**config.mk**
```make
export PLATFORM = ihp-sg13g2
export DESIGN_NAME = ks_adder_pipe
export DESIGN_NICKNAME = d
export VERILOG_FILES = /design/src/rtl/ks_adder_pipe.sv
export SDC_FILE = /design/constraint.sdc
export NUM_CORES = 1
export LEC_CHECK = 0
export BUFFER_PORTS_ARGS = -buffer_cell sg13g2_buf_2
export CAP_MARGIN = 40
export CORE_MARGIN = 25
export CORE_UTILIZATION = 60
export CTS_BUF_LIST = sg13g2_buf_4
export DETAILED_ROUTE_END_ITERATION = 10
export GPL_ROUTABILITY_DRIVEN = 1
export GPL_TIMING_DRIVEN = 1
export PLACE_DENSITY = 0.83
export SETUP_SLACK_MARGIN = 0.02
export SLEW_MARGIN = 0
export SYNTH_ARGS = -nofsm -noshare
export SYNTH_HDL_FRONTEND = slang
export SYNTH_SLANG_ARGS = --single-unit
```
**constraint.sdc**
```tcl
create_clock -name clk -period 1.7 [get_ports clk]
set_clock_uncertainty 0.05 [all_clocks]
set_input_delay 0.085 -clock clk [delete_from_list [all_inputs] [get_ports clk]]
set_output_delay 0.085 -clock clk [all_outputs]
set_load 0.01 [all_outputs]
```
**src/rtl/ks_adder_pipe.sv**
```systemverilog
// Pipelined Kogge-Stone add/subtract unit with a global-stall valid/ready handshake.
// Prefix levels are grouped PIPE_EVERY per register stage; the last stage holds sum/cout/ovf.
module ks_adder_pipe #(
  parameter int unsigned WIDTH      = 16,
  parameter int unsigned PIPE_EVERY = 1
) (
  input  logic             clk,
  input  logic             rst_n,
  input  logic             in_valid,
  output logic             in_ready,
  input  logic [WIDTH-1:0] a,
  input  logic [WIDTH-1:0] b,
  input  logic             cin,
  input  logic             sub,
  output logic             out_valid,
  input  logic             out_ready,
  output logic [WIDTH-1:0] sum,
  output logic             cout,
  output logic             ovf
);

  localparam int unsigned LEVELS = $clog2(WIDTH);
  localparam int unsigned NSTG   = (LEVELS + PIPE_EVERY - 1) / PIPE_EVERY;

  function automatic logic [WIDTH-1:0] pfx_g(input logic [WIDTH-1:0] g,
                                             input logic [WIDTH-1:0] p,
                                             input int unsigned      s);
    logic [WIDTH-1:0] r;
    r = g;
    for (int unsigned i = s; i < WIDTH; i++) r[i] = g[i] | (p[i] & g[i-s]);
    return r;
  endfunction

  function automatic logic [WIDTH-1:0] pfx_p(input logic [WIDTH-1:0] p,
                                             input int unsigned      s);
    logic [WIDTH-1:0] r;
    r = p;
    for (int unsigned i = s; i < WIDTH; i++) r[i] = p[i] & p[i-s];
    return r;
  endfunction

  logic             en;
  logic [WIDTH-1:0] b_eff, g_in, p_in, sum_d;
  logic             c0;

  // Stage j holds the prefix state after j*PIPE_EVERY levels.
  logic [WIDTH-1:0] st_g_q  [NSTG];
  logic [WIDTH-1:0] st_p_q  [NSTG];
  logic [WIDTH-1:0] st_po_q [NSTG];
  logic             st_c0_q [NSTG];
  logic             st_v_q  [NSTG];

  logic [WIDTH-1:0] lo_g [1:LEVELS];
  logic [WIDTH-1:0] lo_p [1:LEVELS];

  assign en       = out_ready | ~out_valid;
  assign in_ready = en;

  always_comb begin
    b_eff   = sub ? ~b : b;
    c0      = sub ? ~cin : cin;
    p_in    = a ^ b_eff;
    g_in    = a & b_eff;
    g_in[0] = g_in[0] | (p_in[0] & c0);
  end

  for (genvar k = 1; k <= LEVELS; k++) begin : g_lvl
    localparam int unsigned Span = 1 << (k - 1);
    logic [WIDTH-1:0] gi, pi;
    if (((k - 1) % PIPE_EVERY) == 0) begin : g_from_reg
      assign gi = st_g_q[(k-1)/PIPE_EVERY];
      assign pi = st_p_q[(k-1)/PIPE_EVERY];
    end else begin : g_from_comb
      assign gi = lo_g[k-1];
      assign pi = lo_p[k-1];
    end
    assign lo_g[k] = pfx_g(gi, pi, Span);
    assign lo_p[k] = pfx_p(pi, Span);
  end

  // Carry into bit i is the group generate of bits [i-1:0], c0 already folded in.
  always_comb begin
    sum_d    = '0;
    sum_d[0] = st_po_q[NSTG-1][0] ^ st_c0_q[NSTG-1];
    for (int unsigned i = 1; i < WIDTH; i++) sum_d[i] = st_po_q[NSTG-1][i] ^ lo_g[LEVELS][i-1];
  end

  // Data registers only load behind a valid beat so outputs stay 0 until the first result.
  always_ff @(posedge clk or negedge rst_n) begin
    if (!rst_n) begin
      for (int j = 0; j < NSTG; j++) begin
        st_v_q[j]  <= 1'b0;
        st_g_q[j]  <= '0;
        st_p_q[j]  <= '0;
        st_po_q[j] <= '0;
        st_c0_q[j] <= 1'b0;
      end
      out_valid <= 1'b0;
      sum       <= '0;
      cout      <= 1'b0;
      ovf       <= 1'b0;
    end else if (en) begin
      st_v_q[0] <= in_valid;
      if (in_valid) begin
        st_g_q[0]  <= g_in;
        st_p_q[0]  <= p_in;
        st_po_q[0] <= p_in;
        st_c0_q[0] <= c0;
      end
      for (int j = 1; j < NSTG; j++) begin
        st_v_q[j] <= st_v_q[j-1];
        if (st_v_q[j-1]) begin
          st_g_q[j]  <= lo_g[j*PIPE_EVERY];
          st_p_q[j]  <= lo_p[j*PIPE_EVERY];
          st_po_q[j] <= st_po_q[j-1];
          st_c0_q[j] <= st_c0_q[j-1];
        end
      end
      out_valid <= st_v_q[NSTG-1];
      if (st_v_q[NSTG-1]) begin
        sum  <= sum_d;
        cout <= lo_g[LEVELS][WIDTH-1];
        ovf  <= lo_g[LEVELS][WIDTH-2] ^ lo_g[LEVELS][WIDTH-1];
      end
    end
  end

endmodule
```
### After elaboration in Yosys (flattened, before gate mapping)

Cells that the tools add are included.

* bitwise gates (word level): 164
* muxes and demuxes: 2
* reduce and logical (&&, ||, !) cells: 5

Operator list (count)
* $and A1 B1 Y1: 91
* $or A1 B1 Y1: 51
* $xor A1 B1 Y1: 17
* $and A16 B16 Y16: 1
* $mux W16: 1
* $not A16 Y16: 1
* $xor A16 B16 Y16: 1
* $reduce_and A2 Y1: 5
* $not A1 Y1: 2
* $mux W1: 1

* logic and storage cells: 194
* input port bits: 38
* flip-flop bits (word level): 203
* output and inout bits: 20

### Longest topological paths before layout

Gate-level depths: netlist of run 1.

* depth in word-level cells: 5
* mapped depth: 7
* gate-level depth less buffers: 4

### Least setup slack after synthesis of run 1

OpenSTA, ideal clock, no wires.

* path kind: register to register
* from: register out_valid
* to: register st_po_q[17] in the netlist's numbering
* path buffers: 3
* stages on the path, launching flop included: 7
* arrival: 708 ps
* data required time: 1528 ps
* period minus slack after synthesis: 880 ps
* library setup time: 122 ps
* slack: 820 ps
* cell sequence: dfrbpq_1 nand2b_2 buf_8 nand2_2 buf_8 buf_8 mux2_1

* longest elaborated chain between the ends: 3

Ends and longest elaborated chain
* start: declaration: RTL line 15 `output logic out_valid,`
* start signal: assignment: RTL line 119 `out_valid <= st_v_q[NSTG-1];`
* $not A1 Y1: RTL line 56 `assign en = out_ready | ~out_valid;`
* $or A1 B1 Y1: RTL line 56
* via in_ready: RTL line 10 `output logic in_ready,`
* $reduce_and A2 Y1 (no line)
* end signal: indexed assignment: RTL line 115 `st_po_q[j] <= st_po_q[j-1];`
* end: declaration: RTL line 49 `logic [WIDTH-1:0] st_po_q [NSTG];`

The timed path passes the listed nets, and every way through them passes these cells.
A chain may end at the register's enable or synchronous reset.

### Final worst setup path of run 1

* from: register out_valid
* to: register st_g_q, in the netlist g_lvl[1].gi[4]

* longest elaborated chain between the ends: 3

Ends and longest elaborated chain
* $not A1 Y1: RTL line 56
* $or A1 B1 Y1: RTL line 56
* $reduce_and A2 Y1 (no line)
* end signal: indexed assignment: RTL line 113 `st_g_q[j] <= lo_g[j*PIPE_EVERY];`
* end: declaration: RTL line 47 `logic [WIDTH-1:0] st_g_q [NSTG];`

No other way between the ends.

==> qor.csv, run 1 <==
metric,value,unit
outcome,"finished, violations left",
violations,max-fanout violations,
cts_tree,done,
r2r_start,out_valid,
hold_depth,4,
setup_viol,0,
final.setup.tns,0,ps
grt_max_degree,17,
end_kind,flip-flop,
drtPass1Iterations,4,
taps,0,
cts.sinks,189,
hold_viol_final,0,
antenna_found_initial,0,
routed_wl,26620,um
total_power,0.01423,W
muxShareOfSynthArea,0.07142,
finalCritPeriodShare,0.9115,
wire_per_inst,28.50,um
synth_comb_area_leader,compound AO/OA/AOI/OAI gates,
holdWs,167.9,ps
post-place-cells,819,
path_delay_family,buffers and inverters,
synth_cell_type_count,13,
fillCellCount,965,
drc,0,
crit_type,reg -> reg,
h-tree-depth,5,
initial_core_util,0.6095,
finish.net_count,971,
first_iter_violations,365,
dp.final_hpwl,17460,um
tightest_slew,265.0,ps
p_leak,583.2,nW
crit_chain,"nand2b_2, buf_1, nand2_2, buf_2, buf_1, o21ai_1, dlygate4sd3_1",
critPathRequiredTime,1950,ps
crit_path_frequent_cell,buf_1,
mostFrequentLayoutCells,"dfrbpq_1, nand2_1, o21ai_1, buf_1, buf_2",
gr-usage-metal4,0.004163,
drive_above_1_share,0.1306,
avgSynthCellArea,20.84,um^2
ioPinCount,58,
report.final.slew_viol_count,0,
ys_ff_latch,189,
holdPathEnd,g_lvl[1].pi[0],
dr_total_vias,5996,
via_per_inst,6.420,
synth-compound-area-share,0.1133,
synth-simple-area-share,0.09137,
max_cap_viol_count,0,
clockBufferDepth,3,
synth_area,14730,um^2
min_path_type,in -> reg,
power_per_cell_area,835.2,nW/um^2
core,24180,um^2
die_h,206.7,um
numCtsBuffers,49,
syn2layout_area_growth,15.66,%
grt_use_metal2,0.2129,
synthXorXnorAreaFrac,0.04926,
grt_busiest_layer,Metal2,
fmax,645.3,MHz
final_common_cell,dfrbpq_1,
slew_headroom,0.8943,
dieArea,42730,um^2
reg2reg_depth,7,
die_x,206.7,um
arrival,1800,ps
critPathLaunchType,flip-flop,
track_usage,0.08386,
instances_no_fill,934,
drtAntennaViolNets,0,
grt_pass1_wl,41050,um
row_count,41,
insertion_delay,410,ps
rsz0062_at_grt,false,
finalCoreUtilization,0.7049,
worst_path_max_delay_cell,dlygate4sd3_1,
grt_pass1_vias,6009,
ys_warn_count,1,
grt_overflow,0,
drv_fanout,1,
finalWeightedCongestion,0.5680,
netlist_instances,707,
io_buffers,57,
period_needed,1550,ps
hp-start,sub,
critPathMaxFanout,8,
ys_seq_area_frac,0.6284,
clk_pin_slew_worst_paths,50,ps
max_stage_delay,390,ps
r2r-end,g_lvl[1].gi[4],
metal3_usage,0.1280,
antennaDiodeCount,0,
cts-root-buf,buf_4,
cp_num_buf_inv,4,
syn-num-nets,745,
r2r_slack,150,ps
vdd_drop_max,8153,uV
==> sequential cells by signal (all words and copies together), names as in the netlist <==
register,flops
out_valid,1
st_v_q,4
ovf,1
st_po_q,45
st_c0_q,4
cout,1
g_lvl.gi,64
sum,16
g_lvl.pi,53
==> kinds of logic (layout without fill, tap and decap cells) <==
logic type | Yosys count | count (layout)
and+or+nand+nor | 183 | 183
buffers and inverters | 43 | 270
xor gates and xnor gates | 50 | 50
DFF | 189 | 189
muxes | 58 | 58
AOI/OAI and AO/OA | 184 | 184
==> per-layer routing <==
metal	up-vias	wire, um
Metal5	-	27
Metal2	2775	13650
Metal4	4	1539
Metal1	2995	-
Metal3	222	11400
==> what timing repair did <==
action | 4_1_cts | 5_1_grt
resized for setup | 0 | 0
setup buffers | 0 | 3
hold buffers | 59 | 1
endpoints found under the setup margin | 0 | 1
endpoints found under the hold margin | 36 | 2
==> worst register-to-register path: cells and delay by family, from the launching register on <==
family                 cells  stage delay, ps
AO/OA/AOI/OAI              1             120
buffers and inverters      4             890
flip-flops                 1             190
AND/OR/NAND/NOR            2             200
==> worst max path at each step <==
stage                            endpoint  slack [ps]       from  cells after the start
after global routing       g_lvl[1].gi[4]          20  out_valid                      7
after detailed placement  g_lvl[1].pi[12]         420  out_ready                      8
after global placement        st_po_q[36]         510  out_ready                      6
after CTS                  g_lvl[1].gi[4]         160  out_valid                      7
after floorplan               st_po_q[17]         820  out_valid                      6
final                      g_lvl[1].gi[4]         150  out_valid                      7
==> synth_stat cells, drive strengths merged <==
| cell | count | area, um^2 |
|---|---|---|
| inv | 5 | 27.22 |
| xnor2 | 27 | 391.9 |
| nand2b | 1 | 14.52 |
| mux2 | 58 | 1052 |
| dfrbpq | 189 | 9259 |
| o21ai | 133 | 1207 |
| a21oi | 51 | 462.7 |
| buf | 38 | 655.0 |
| xor2 | 23 | 333.8 |
| nand2 | 182 | 1332 |
==> layout make-up <==
type	instances	area [um^2]	area share
repair buffers	213	2235	0.1312
multi-input cells	475	4794	0.2813
inverters	5	27.22	0.001597
clock buffers	49	711.2	0.04173
clock inverters	3	16.33	0.0009582
flip-flops and latches	189	9259	0.5433
==> report_power, final <==
| part | switching, W | internal [W] |
|---|---|---|
| Combinational | 0.00142 | 0.00144 |
| Clock | 0.00104 | 0.00106 |
| Sequential | 0.000856 | 0.00841 |
| Total | 0.00332 | 0.0109 |
==> per-stage QoR <==
stage	setup slack [ps]	area, um^2
2_1_floorplan	820.2	14730
3_5_place_dp	419.5	15310
5_1_grt	20.50	17040
3_3_place_gp	513.1	15310
4_1_cts	163.4	17000
6_report	150.4	17040
Power figures use the tool's default switching activity.
==> run 2: changes to the inputs <==
Settings changed: ABC_AREA set to 1.
==> run 2 against run 1 <==
  * The flow still finishes with violations (max-fanout violations)
  * Flip-flop and latch count stayed put
  * Sequential power about the same
  * First-iteration DRC count rose by 6.8%
  * Final cell count is 22% higher
  * Worst hold slack got worse by 140 ps
  * Via count rose by 9.2%
  * Maximum frequency increased by 1.5%
  * Count of clock-buffer cells in the layout unchanged
  * Clock power is essentially flat
  * Highest routed layer is now Metal4
  * Synthesized cell count increased by 28%
==> qor.csv, run 2 <==
metric,value,unit
grt_busiest_layer,Metal2,
antenna_found_initial,0,
synth_area,15420,um^2
dieArea,44240,um^2
core,25380,um^2
io_buffers,57,
hold_viol_final,0,
numCtsBuffers,49,
slew_headroom,0.8847,
end_kind,flip-flop,
cts.sinks,189,
critPathMaxFanout,8,
clockBufferDepth,3,
crit_type,reg -> reg,
avgSynthCellArea,17.02,um^2
wl_metal3,11830,um
largest_reg_flops,64,
gr-usage-metal4,0.001773,
fillCellCount,1123,
drv_fanout,1,
track_usage,0.07847,
p_leak,605.1,nW
metal2_length,13610,um
critPathLaunchType,flip-flop,
ys_ff_latch,189,
violations,max-fanout violations,
max_cap_viol_count,0,
report.final.slew_viol_count,0,
fmax,654.9,MHz
grt_use_metal2,0.1921,
die_x,210.3,um
metal3_usage,0.1270,
grt_pass1_vias,6712,
via_per_inst,5.763,
ioPinCount,58,
insertion_delay,400,ps
cts_tree,done,
initial_core_util,0.6078,
critPathRequiredTime,1930,ps
final.setup.tns,0,ps
ys_seq_area_frac,0.6003,
mostFrequentLayoutCells,"nand2_1, dfrbpq_1, o21ai_1, inv_1, buf_1",
synth.area.top_cells,"dfrbpq_1, nand2_1, o21ai_1",
drtAntennaViolNets,0,
grt_pass1_wl,41950,um
hold_buffers,60,
antennaDiodeCount,0,
wl_metal4,649,um
h-tree-depth,5,
dr_total_vias,6547,
finalCritPeriodShare,0.8982,
synth_ff_type,dfrbpq_1,
setup_viol,0,
synth.top_cells.by_count,"nand2_1, dfrbpq_1, o21ai_1",
finalWeightedCongestion,0.5246,
instances_no_fill,1136,
row_count,42,
r2r_slack,170,ps
vdd_drop_max,9806,uV
rsz0062_at_grt,false,
cts-root-buf,buf_4,
period_needed,1527,ps
ctsResizeCount,0,
taps,0,
arrival,1760,ps
netlist_instances,906,
drc,0,
drive_above_1_share,0.1065,
ys_warn_count,1,
die_h,210.3,um
grt_max_degree,17,
post-place-cells,1023,
clk_pin_slew_worst_paths,40,ps
syn2layout_area_growth,14.41,%
power_per_cell_area,805.8,nW/um^2
syn-num-nets,944,
wire_per_inst,22.96,um
grt_overflow,0,
first_iter_violations,390,
yosysMostFrequentCell,nand2_1,
min_path_type,in -> reg,
synth_area_leader_cell,dfrbpq_1,
drtPass1Iterations,4,
final_common_cell,nand2_1,
finish.net_count,1173,
synth_top_area_frac,0.6003,
dp.final_hpwl,18850,um
routed_wl,26090,um
tightest_slew,289.1,ps
outcome,"finished, violations left",
synth_cell_type_count,19,
postCtsSetupBuffers,0,
run 2: changes by cell type after synthesis, sizes merged, moves of 3 or more:
cell / delta
nand2: +28
o21ai: -17
mux2: -58
xor2: -23
nand3: +60
xnor2: -16
a21oi: +39
buf: +3
nand2b: +30
nor2: +51
inv: +101
run 2: critical path: stages (launching register included):
cell and delay [ps]:
dfrbpq_1 190, nand2b_1 100, nand2_2 150, buf_2 180
inv_8 40, buf_1 160, nand3_1 110, dlygate4sd3_1 400
nand2_1 30
run 2: final cells by class:
cell class | instances | area (um^2) | area share
Clock buffer | 49 | 711.2 | 0.04030
Timing Repair Buffer | 219 | 2268 | 0.1285
Sequential cell | 189 | 9259 | 0.5247
Multi-Input combinational cell | 570 | 4776 | 0.2706
Clock inverter | 3 | 16.33 | 0.0009254
Inverter | 106 | 616.9 | 0.03496
run 2: report_power, final:
| group | internal [W] | switching [W] |
|---|---|---|
| sequential | 0.00845 | 0.000805 |
| combinational | 0.00120 | 0.00169 |
| clock | 0.00106 | 0.00101 |
run 2: routing by layer:
| layer | vias up | part of all wire |
|---|---|---|
| Metal4 | 0 | 0.025 |
| Metal5 | - | 0 |
| Metal1 | 3522 | - |
| Metal2 | 2920 | 0.52 |
| Metal3 | 105 | 0.45 |
run 2: logic make-up (layout without fill, tap and decap cells):
logic type             count (synthesis)  after routing  share of synthesized area
buffers and inverters                147            377                    0.09011
flip-flops                           189            189                     0.6003
XOR/XNOR                              11             11                    0.01035
AO/OA/AOI/OAI                        206            206                     0.1212
AND/OR/NAND/NOR                      353            353                     0.1781
run 2: worst paths after layout:
| path | start | endpoint | depth (start not counted) |
|---|---|---|---|
| worst min-delay path | out_ready | st_po_q[5] | 4 |
| min in group asynchronous | rst_n | st_po_q[5] | 2 |
| max in group asynchronous | rst_n | g_lvl[1].pi[3] | 5 |
| worst max-delay path | out_valid | g_lvl[1].pi[13] | 8 |
| worst max register to register | out_valid | g_lvl[1].pi[13] | 8 |
| worst min register to register | st_po_q[42] | st_po_q[26] | 2 |
run 2: through the flow:
step | instance area, um^2 | power (W) | util | hold WS, ps | worst slack, ps
floorplan | 15420 | 0.01134 | - | 132.0 | 811.8
global placement | 15920 | 0.01196 | 0.6275 | 228.3 | 550.8
detailed placement | 15920 | 0.01210 | 0.6275 | 231.3 | 504.7
CTS | 17630 | 0.01425 | 0.6948 | 1.003 | 208.8
global route | 17650 | 0.01497 | 0.6954 | 14.26 | 99.61
finish | 17650 | 0.01422 | 0.6954 | 31.88 | 173.1
==> run 3: changes to the inputs <==
Settings changed: CORE_ASPECT_RATIO set to 0.5, CORE_MARGIN 25 to 20.
==> run 3 against run 2 <==
  * The run still ends with max-fanout violations unresolved
  * First-iteration DRC count down 16%
  * Worst hold slack worse by 5.0 ps
  * Sequential power about the same
  * Largest power group unchanged
  * Final cell count down 1.2%
  * Core utilization up 0.88 points
  * Combinational power up 2%
  * Count of clock-buffer cells in the layout unchanged
  * Power up 0.36%
  * Design area down 0.89%
==> qor.csv, run 3 (same netlist as run 2, synthesis figures left out) <==
metric,value,unit
finalWeightedCongestion,0.4999,
p_seq_frac,0.649,
dp.final_hpwl,19440,um
cts.sinks,189,
initial_core_util,0.6211,
setup_viol,0,
wire_per_inst,23.03,um
numCtsBuffers,49,
antenna_found_initial,0,
first_iter_violations,329,
clk_pin_slew_worst_paths,50,ps
syn2layout_area_growth,13.39,%
routed.top_layer,Metal4,
critPathMaxFanout,8,
p_clk_frac,0.144,
dpl-instance-area,15900,um^2
rsz0062_at_grt,false,
drtAntennaViolNets,0,
violations,max-fanout violations,
drtPass1Iterations,4,
antennaDiodeCount,0,
hold_viol_final,0,
period_needed,1509,ps
slew_headroom,0.8744,
taps,0,
final_common_cell,nand2_1,
final_cell_area,17490,um^2
max_cap_viol_count,0,
report.final.slew_viol_count,0,
dp_slack,372.4,ps
grt_max_degree,17,
h-tree-depth,5,
wl_metal4,482,um
total_power,0.01427,W
fillCellCount,1080,
dieArea,40910,um^2
grt_pass1_vias,6843,
p_sw,0.003566,W
die_h,153.4,um
finish.net_count,1159,
row_count,29,
fin_ws,191.3,ps
drc,0,
vdd_drop_max,22640,uV
switching_share,0.2499,
p_leak,577.7,nW
arrival,1720,ps
drive_above_1_share,0.1132,
min_path_type,in -> reg,
crit_type,reg -> reg,
final.setup.tns,0,ps
critPathRequiredTime,1920,ps
finalCritPeriodShare,0.8875,
fmax,662.8,MHz
holdWs,26.92,ps
outcome,"finished, violations left",
track_usage,0.08451,
grt_pass1_wl,41950,um
critPathLaunchType,flip-flop,
end_kind,flip-flop,
largest_reg_flops,64,
comb_power_share,0.207,
mostFrequentLayoutCells,"nand2_1, dfrbpq_1, o21ai_1, inv_1, a21oi_1",
p_int,0.01070,W
power_per_cell_area,816.0,nW/um^2
ioPinCount,58,
insertion_delay,390,ps
io_buffers,57,
dr_total_vias,6573,
grt_overflow,0,
tightest_slew,314.9,ps
cts_tree,done,
routed_wl,25840,um
r2r_slack,190,ps
clockBufferDepth,3,
drv_fanout,1,
die_x,266.7,um
metal2_length,13250,um
cts-root-buf,buf_4,
wl_metal3,12100,um
via_per_inst,5.858,
core,24840,um^2
postCtsSetupBuffers,0,
-- run 3: cell count changes in the layout (fill, tap and decap cells not counted) --
cell and change:
buf_4 +1, buf_2 +5, buf_1 -12, dlygate4sd3_1 -8
-- run 3: routing by layer --
metal   vias to the layer above  track usage
Metal1                     3490            -
Metal2                     3000       0.2025
Metal3                       83       0.1422
Metal4                        0            0
Metal5                        -            0
-- run 3: power by group through the flow --
| stage | combinational (W) | clock, W | sequential [W] |
|---|---|---|---|
| after detailed placement | 0.00281 | 0 | 0.00934 |
| final | 0.00295 | 0.00205 | 0.00926 |
| after floorplan | 0.00227 | 0 | 0.00907 |
| after global routing | 0.00333 | 0.00224 | 0.00940 |
| after global placement | 0.00265 | 0 | 0.00929 |
| after CTS | 0.00293 | 0.00206 | 0.00927 |
-- run 3: critical path, stage by stage, from the launching register on --
cell and delay, ps:
dfrbpq_1 210, nand2b_1 150, nand2_2 130, buf_4 150, inv_8 40, buf_1 140, nand3_1 80, nand2_1 50
dlygate4sd3_1 380
-- run 3: final cells by class --
class	instances	area (um^2)	share of cell area
clock inverter	3	16.33	0.0009337
sequential	189	9259	0.5294
inverter	106	616.9	0.03527
timing repair buffer	205	2110	0.1207
multi-input combinational	570	4776	0.2731
clock buffer	49	711.2	0.04067
-- run 3: metrics by stage --
step	instances	utilization
after floorplan	906	-
after global placement	1017	0.6401
after detailed placement	1017	0.6401
after CTS	1122	0.7042
after global routing	1122	0.7042
final	1122	0.7042
-- run 3: worst paths after layout --
kind,startpoint,cells after the start,to
min reg2reg,st_po_q[43],2,st_po_q[27]
min,sub,6,g_lvl[1].pi[9]
max,out_valid,8,g_lvl[1].pi[12]
min in group asynchronous,rst_n,2,sum[15]
max reg2reg,out_valid,8,g_lvl[1].pi[12]
max in group asynchronous,rst_n,5,st_po_q[37]
-- run 3: timing repair --
item / CTS / global route
resized for setup: 0 / 0
hold endpoints to repair: 36 / 0
hold buffers: 53 / 0
